[config.mk]
export PLATFORM = asap7
export DESIGN_NAME = ram_dump_tx
export DESIGN_NICKNAME = d
export VERILOG_FILES = /design/src/rtl/ram_dump_tx_pkg.sv /design/src/rtl/ram_dump_tx_uart.sv /design/src/rtl/ram_dump_tx.sv
export SDC_FILE = /design/constraint.sdc
export NUM_CORES = 1
export LEC_CHECK = 0
export BUFFER_PORTS_ARGS = -buffer_cell BUFx4_ASAP7_75t_R
export CORE_UTILIZATION = 57
export CORNER = BC
export CTS_BUF_LIST = BUFx4_ASAP7_75t_R
export DETAILED_ROUTE_END_ITERATION = 8
export MAX_ROUTING_LAYER = M5
export PLACE_DENSITY = 0.84
export SYNTH_ARGS = -nofsm -noshare
export SYNTH_HDL_FRONTEND = slang
export SYNTH_HIERARCHICAL = 1
export SYNTH_MINIMUM_KEEP_SIZE = 0
export SYNTH_SLANG_ARGS = --single-unit
[constraint.sdc]
# times in ps, capacitances in fF
create_clock -name clk_i -period 390 [get_ports clk_i]
set_input_delay 78 -clock clk_i [delete_from_list [all_inputs] [get_ports clk_i]]
set_output_delay 78 -clock clk_i [all_outputs]
set_load 1 [all_outputs]
[src/rtl/ram_dump_tx_pkg.sv]
// ram_dump_tx_pkg
// Shared definitions for the RAM dump transmitter:
//   - dump_state_e   : states of the dump sequencer in ram_dump_tx
//   - calc_baud_div  : clock cycles per UART bit for a given clock and baud rate
package ram_dump_tx_pkg;

  typedef enum logic [2:0] {
    ST_IDLE,
    ST_REQ,
    ST_WAIT,
    ST_SEND,
    ST_CSUM,
    ST_DONE
  } dump_state_e;

  // Integer division; the caller must keep the result >= 2.
  function automatic int unsigned calc_baud_div(input int unsigned clk_freq,
                                                input int unsigned baud_rate);
    return clk_freq / baud_rate;
  endfunction

endpackage

[src/rtl/ram_dump_tx_uart.sv]
// uart_tx_byte
// 8N1 byte transmitter with its own baud and bit counters.
// Ports:
//   clk_i    in   clock
//   rst_ni   in   synchronous active-low reset
//   valid_i  in   byte offered
//   data_i   in   byte to send, LSB first
//   ready_o  out  byte accepted when valid_i && ready_o
//   tx_o     out  serial line, idles high
module uart_tx_byte
  import ram_dump_tx_pkg::*;
#(
  parameter int unsigned CLK_FREQ  = 50_000_000,
  parameter int unsigned BAUD_RATE = 115_200
) (
  input  logic       clk_i,
  input  logic       rst_ni,
  input  logic       valid_i,
  input  logic [7:0] data_i,
  output logic       ready_o,
  output logic       tx_o
);

  localparam int unsigned BAUD_DIV = calc_baud_div(CLK_FREQ, BAUD_RATE);
  localparam int unsigned CNT_W    = $clog2(BAUD_DIV);
  localparam logic [CNT_W-1:0] BAUD_LAST = CNT_W'(BAUD_DIV - 1);
  localparam logic [3:0] STOP_BIT_IDX = 4'd9;

  logic             busy_q, busy_d;
  logic             tx_q, tx_d;
  logic [8:0]       shift_q, shift_d;
  logic [CNT_W-1:0] baud_cnt_q, baud_cnt_d;
  logic [3:0]       bit_cnt_q, bit_cnt_d;
  logic             bit_end;
  logic             frame_end;
  logic             accept;

  // ready_o also rises during the last cycle of the stop bit, so a byte
  // offered then starts its start bit on the very next cycle and frames abut.
  assign bit_end   = busy_q && (baud_cnt_q == BAUD_LAST);
  assign frame_end = bit_end && (bit_cnt_q == STOP_BIT_IDX);
  assign ready_o   = !busy_q || frame_end;
  assign accept    = valid_i && ready_o;
  assign tx_o      = tx_q;

  // Next-state for the bit sequencer. shift holds the 8 data bits with the
  // stop bit on top; the start bit is driven directly on accept.
  always_comb begin
    busy_d     = busy_q;
    tx_d       = tx_q;
    shift_d    = shift_q;
    baud_cnt_d = baud_cnt_q;
    bit_cnt_d  = bit_cnt_q;
    if (accept) begin
      busy_d     = 1'b1;
      tx_d       = 1'b0;
      shift_d    = {1'b1, data_i};
      baud_cnt_d = '0;
      bit_cnt_d  = '0;
    end else if (frame_end) begin
      busy_d     = 1'b0;
      tx_d       = 1'b1;
      baud_cnt_d = '0;
      bit_cnt_d  = '0;
    end else if (bit_end) begin
      baud_cnt_d = '0;
      bit_cnt_d  = bit_cnt_q + 4'd1;
      tx_d       = shift_q[0];
      shift_d    = {1'b1, shift_q[8:1]};
    end else if (busy_q) begin
      baud_cnt_d = baud_cnt_q + CNT_W'(1);
    end
  end

  // Register stage; reset returns the line high on the next edge.
  always_ff @(posedge clk_i) begin
    if (!rst_ni) begin
      busy_q     <= 1'b0;
      tx_q       <= 1'b1;
      shift_q    <= '0;
      baud_cnt_q <= '0;
      bit_cnt_q  <= '0;
    end else begin
      busy_q     <= busy_d;
      tx_q       <= tx_d;
      shift_q    <= shift_d;
      baud_cnt_q <= baud_cnt_d;
      bit_cnt_q  <= bit_cnt_d;
    end
  end

endmodule

[src/rtl/ram_dump_tx.sv]
// ram_dump_tx
// Reads 32-bit words from the line-wide main RAM and streams them over a
// UART (8N1), least significant byte first, then one XOR checksum byte.
// Ports:
//   clk_i, rst_ni          clock, synchronous active-low reset
//   start_i                one-cycle dump request (only seen in IDLE)
//   start_addr_i           first word address
//   word_cnt_i             words to send, 0..RAM_DEPTH
//   busy_o, done_o         dump in progress / one-cycle completion pulse
//   mem_gnt_i              RAM read port granted to this block
//   mem_rd_en_o            RAM read enable
//   mem_addr_o             current word address
//   mem_rdata_i            line data, valid one cycle after mem_rd_en_o
//   uart_tx_o              serial output, idles high
module ram_dump_tx
  import ram_dump_tx_pkg::*;
#(
  parameter int unsigned CLK_FREQ         = 50_000_000,
  parameter int unsigned BAUD_RATE        = 115_200,
  parameter int unsigned CACHE_LINE_WIDTH = 128,
  parameter int unsigned RAM_DEPTH        = 32768
) (
  input  logic                          clk_i,
  input  logic                          rst_ni,
  input  logic                          start_i,
  input  logic [$clog2(RAM_DEPTH)-1:0]  start_addr_i,
  input  logic [$clog2(RAM_DEPTH):0]    word_cnt_i,
  output logic                          busy_o,
  output logic                          done_o,
  input  logic                          mem_gnt_i,
  output logic                          mem_rd_en_o,
  output logic [$clog2(RAM_DEPTH)-1:0]  mem_addr_o,
  input  logic [CACHE_LINE_WIDTH-1:0]   mem_rdata_i,
  output logic                          uart_tx_o
);

  localparam int unsigned AW             = $clog2(RAM_DEPTH);
  localparam int unsigned CW             = AW + 1;
  localparam int unsigned WORDS_PER_LINE = CACHE_LINE_WIDTH / 32;
  // byte_idx value meaning all four bytes of the word have been handed off
  localparam logic [2:0]  ALL_BYTES_SENT = 3'd4;

  dump_state_e     state_q, state_d;
  logic [AW-1:0]   addr_q, addr_d;
  logic [CW-1:0]   remaining_q, remaining_d;
  logic [31:0]     word_q, word_d;
  logic [7:0]      csum_q, csum_d;
  logic [2:0]      byte_idx_q, byte_idx_d;

  logic            tx_valid;
  logic            tx_ready;
  logic [7:0]      tx_data;
  logic [31:0]     line_word;
  int unsigned     word_off;

  assign word_off    = 32'(addr_q) % WORDS_PER_LINE;
  assign mem_addr_o  = addr_q;
  assign busy_o      = (state_q != ST_IDLE) && (state_q != ST_DONE);
  assign done_o      = (state_q == ST_DONE);
  assign mem_rd_en_o = (state_q == ST_REQ) && mem_gnt_i;

  // Pick the addressed 32-bit word out of the returned line.
  always_comb begin
    line_word = mem_rdata_i[31:0];
    for (int unsigned i = 0; i < WORDS_PER_LINE; i++) begin
      if (word_off == i) begin
        line_word = mem_rdata_i[i*32 +: 32];
      end
    end
  end

  // Dump sequencer. In SEND the word register shifts right one byte per
  // handoff so the outgoing byte is always word_q[7:0]. When the final word
  // finishes, the checksum is offered in the same cycle so it abuts byte 3;
  // CSUM then just waits for that frame to end.
  always_comb begin
    state_d     = state_q;
    addr_d      = addr_q;
    remaining_d = remaining_q;
    word_d      = word_q;
    csum_d      = csum_q;
    byte_idx_d  = byte_idx_q;
    tx_valid    = 1'b0;
    tx_data     = word_q[7:0];
    unique case (state_q)
      ST_IDLE: begin
        if (start_i) begin
          addr_d      = start_addr_i;
          remaining_d = word_cnt_i;
          csum_d      = 8'h00;
          state_d     = (word_cnt_i == '0) ? ST_DONE : ST_REQ;
        end
      end
      ST_REQ: begin
        if (mem_gnt_i) begin
          state_d = ST_WAIT;
        end
      end
      ST_WAIT: begin
        word_d     = line_word;
        byte_idx_d = '0;
        state_d    = ST_SEND;
      end
      ST_SEND: begin
        if (tx_ready) begin
          if (byte_idx_q != ALL_BYTES_SENT) begin
            tx_valid   = 1'b1;
            tx_data    = word_q[7:0];
            csum_d     = csum_q ^ word_q[7:0];
            word_d     = {8'h00, word_q[31:8]};
            byte_idx_d = byte_idx_q + 3'd1;
          end else begin
            remaining_d = remaining_q - CW'(1);
            addr_d      = addr_q + AW'(1);
            if (remaining_q == CW'(1)) begin
              tx_valid = 1'b1;
              tx_data  = csum_q;
              state_d  = ST_CSUM;
            end else begin
              state_d = ST_REQ;
            end
          end
        end
      end
      ST_CSUM: begin
        if (tx_ready) begin
          state_d = ST_DONE;
        end
      end
      ST_DONE: begin
        state_d = ST_IDLE;
      end
      default: begin
        state_d = ST_IDLE;
      end
    endcase
  end

  // State and datapath registers.
  always_ff @(posedge clk_i) begin
    if (!rst_ni) begin
      state_q     <= ST_IDLE;
      addr_q      <= '0;
      remaining_q <= '0;
      word_q      <= '0;
      csum_q      <= '0;
      byte_idx_q  <= '0;
    end else begin
      state_q     <= state_d;
      addr_q      <= addr_d;
      remaining_q <= remaining_d;
      word_q      <= word_d;
      csum_q      <= csum_d;
      byte_idx_q  <= byte_idx_d;
    end
  end

  uart_tx_byte #(
    .CLK_FREQ  (CLK_FREQ),
    .BAUD_RATE (BAUD_RATE)
  ) u_uart_tx (
    .clk_i   (clk_i),
    .rst_ni  (rst_ni),
    .valid_i (tx_valid),
    .data_i  (tx_data),
    .ready_o (tx_ready),
    .tx_o    (uart_tx_o)
  );

endmodule

==> results.md <==
- Pleak: 78.2 nW
- Remaining global-route overflow: 0
- Die area: 238 µm²
- Avg Cell Area, Syn: 0.120 µm²
- Boundary pin count: 182
- Std cell rows: 49
- Synth cell types: 44
- Area of the core: 176 µm²
- Clock root buffer: BUFx4
- Top cells by area, synth: DFFHQNx1 29%, OA211x2 10%, NAND2x1 7.5%
- R2r endpoint: u_uart_tx/shift_q[5]
- Worst slew margin: 37.6%
- TritonRoute pass-1 iters: 4
- Worst Hold Slack: 37.3 ps
- Share of cells above drive strength 1: 43.6%
- Cts bufs inserted: 9
- Syn nets: 1020
- Crit path to: u_uart_tx/shift_q[5]
- Worst-Skew Late Latency: 51 ps
- Crit path time final: 311 ps
- Hold_buf cts: 0
- Worst slew pin tran: 200 ps
- Placed cell count: 1085
- First-pass GRT wire length: 3.63 mm
- Routability cong.: 0.683
- Area Growth Syn to Fin: 18.1%
- Power per cell area: 9330 nW/µm²
- Share of the synthesized area in the top cell type: 28.7%
- Share of power burned in registers: 43.9%
- Combinational share of power: 37.9%
- RSZ-0062 raised after global routing: no
- Critical-path maximum fanout: 20
- Crit Path Category: reg2reg
- Antenna diode count: 0
- # H-tree levels: 3
- Critical Path AT: 348 ps
- Final net count: 1161
- # port buffers: 181
- DR WL/cell: 2.03 µm
- GR Util All Layers: 14.7%
- Vias in the first global route: 7829
- Synth Instances: 857
- Worst Setup End Kind: flop
- Critical Path RT: 427 ps
- Via density: 7.59
- Drc violations: 0
- Final Cycle Share: 79.8%
- Total Wirelength: 2.24 mm
- Setup violators final: 0
- Clock Pin Slew Worst Setup and Hold Paths: 21 ps
- TritonCTS clock tree: done
- Largest net degree at the start of global routing: 94
- Max Slew Vio Count: 0
- Final Hold Viols: 0
- Post-route insts no fill: 1101
- Status: complete, no violations
- Worst min-delay path category: reg2reg
- Worst vdd ir: 2.90 mV
- Sequential fraction of the synthesis area: 28.7%
- Final Skew: 4.43 ps
- 1st-iter DRT viols: 289
- Startpoint types: flop
- Reg-to-Reg Start: u_uart_tx/baud_cnt_q[7]
- Sink Count: 101
- Max Fclk: 3.21 GHz
- Die X: 15.4 µm
- Die Height: 15.4 µm
- Synthesized flop and latch total: 101
- Sum Neg Setup Slack: 0 ps
- Clock Tree Buf Depth: 2
- Slack of the worst reg-to-reg path: 79 ps
- Resize count post-CTS: 0
- Post-synth top area cell: DFFHQNx1
- Net Sw Power: 0.369 mW
- Post-CTS Setup Bufs: 0
- Vias: 8359
- Yosys warns: 33
- Clock group share of total power: 18.3%
- CP Launch Point: u_uart_tx/baud_cnt_q[7]
- Cell Area, Synth: 103 µm²
- R2R depth: 10
- Sw frac: 32.7%
- Max Cap Viol: 0
- Post-route antenna net violation count: 0
- Post-detail-place hpwl: 1.70 mm
- Starting Density: 58.1%
- Internal power: 0.761 mW
==> cells in the mapped netlist (all sizes together) <==
cell	n
AND5	5
AOI22	1
OA33	2
AOI211	27
OAI22	4
BUF	62
NAND2	88
DFFHQN	101
INV	102
AO221	3
OR2	12
AO31	1
OR4	17
XNOR2	1
OR5	1
AO33	1
OA211	91
OA21	61
AND3	38
NAND3	2
AND4	18
AO21	40
OA222	8
OR3	60
OA31	1
NOR2	19
AOI221	9
NOR3	1
AO22	2
XOR2	2
OA221	1
AND2	40
OAI21	14
AO32	6
AOI21	16
==> power groups by stage <==
| stage | logic, mW | registers, mW | clock network (mW) |
|---|---|---|---|
| after global routing | 0.445 | 0.499 | 0.218 |
| after detailed placement | 0.425 | 0.511 | 0 |
| after CTS | 0.426 | 0.496 | 0.207 |
| after global placement | 0.423 | 0.512 | 0 |
| after floorplan | 0.342 | 0.500 | 0 |
| final | 0.428 | 0.496 | 0.206 |
==> through the flow <==
step | area [µm²] | power (mW) | util (%) | setup slack (ps)
CTS | 121 | 1.13 | 68.7 | 85.0
global route | 121 | 1.16 | 68.7 | 73.6
detailed placement | 120 | 0.937 | 67.8 | 85.9
finish | 121 | 1.13 | 68.7 | 78.8
global placement | 120 | 0.934 | 67.8 | 89.9
floorplan | 103 | 0.842 | - | 84.4
==> worst min path at each step <==
stage / start / to / slack (ps) / depth (start not counted)
6_report: u_uart_tx/shift_q[8] / u_uart_tx/shift_q[8] / 37 / 1
3_5_place_dp: u_uart_tx/shift_q[8] / u_uart_tx/shift_q[8] / 37 / 1
2_1_floorplan: u_uart_tx/shift_q[8] / u_uart_tx/shift_q[8] / 35 / 1
3_3_place_gp: u_uart_tx/shift_q[8] / u_uart_tx/shift_q[8] / 36 / 1
4_1_cts: u_uart_tx/shift_q[8] / u_uart_tx/shift_q[8] / 37 / 1
5_1_grt: u_uart_tx/shift_q[8] / u_uart_tx/shift_q[8] / 40 / 1
==> worst max-delay path, stage by stage, from the launching register on <==
cell,delay [ps]
DFFHQNx1,47
NOR2x1,16
AND4x2,36
AO31x2,35
OA21x2,27
AO22x1,21
BUFx3,28
NAND2x1,15
OA31x2,32
OA222x2,26
AOI221x1,11
==> sequential cells by signal, summed over array words and instances (netlist names), 3 cells and up <==
register              cells
mem_addr_o               15
csum_q                    8
state_q                   3
byte_idx_q                3
u_uart_tx/baud_cnt_q      9
u_uart_tx/shift_q         9
remaining_q              16
u_uart_tx/bit_cnt_q       4
word_q                   32
==> cell families after synthesis <==
group	share of synthesized area (%)
xor gates and xnor gates	0.469
and+or+nand+nor	27.1
DFF	28.7
AOI/OAI and AO/OA	34.2
buffers and inverters	9.51
==> per-layer routing <==
metal	global-route usage, %	share of wire, %	wire (µm)
M2	24.7	36	804
M7	-	0	0
M6	-	0	0
M3	21.7	48	1060
M5	5.40	7.1	159
M4	3.44	9.2	206
==> layout by cell type, fill, tap and decap left out, types with 2 or more instances in the layout <==
master    netlist  routed
AOI221x1        9       9
NAND3x1         2       2
AND5x1          3       3
AND2x2         40      40
OR3x1          60      60
AND3x1         37      37
AOI21x1        16      16
NAND2x1        88      88
AO22x1          2       2
BUFx3           9      10
OA222x2         8       8
DFFHQNx1      101     100
OA211x2        91      91
AND5x2          2       2
XOR2x2          2       2
AO21x1         39      39
AO32x1          6       6
OAI22x1         4       4
AND4x1         17      17
INVx1         100     100
INVx2           2       5
BUFx4           0     192
NOR2x1         19      19
AO221x1         3       3
OA21x2         61      61
OR4x1          17      17
OAI21x1        14      14
AOI211x1       27      27
OA33x2          2       2
OR2x2          11      11
==> layout make-up <==
class	instances	area, µm²
Clock buffer	11	1.12
Timing Repair Buffer	192	19.5
Multi-Input combinational cell	592	63.4
Fill cell	979	55.3
Inverter	102	4.49
Clock inverter	5	0.365
Tap cell	98	2.86
Sequential cell	101	29.5
Note: power is estimated with default switching activity, not from simulation.
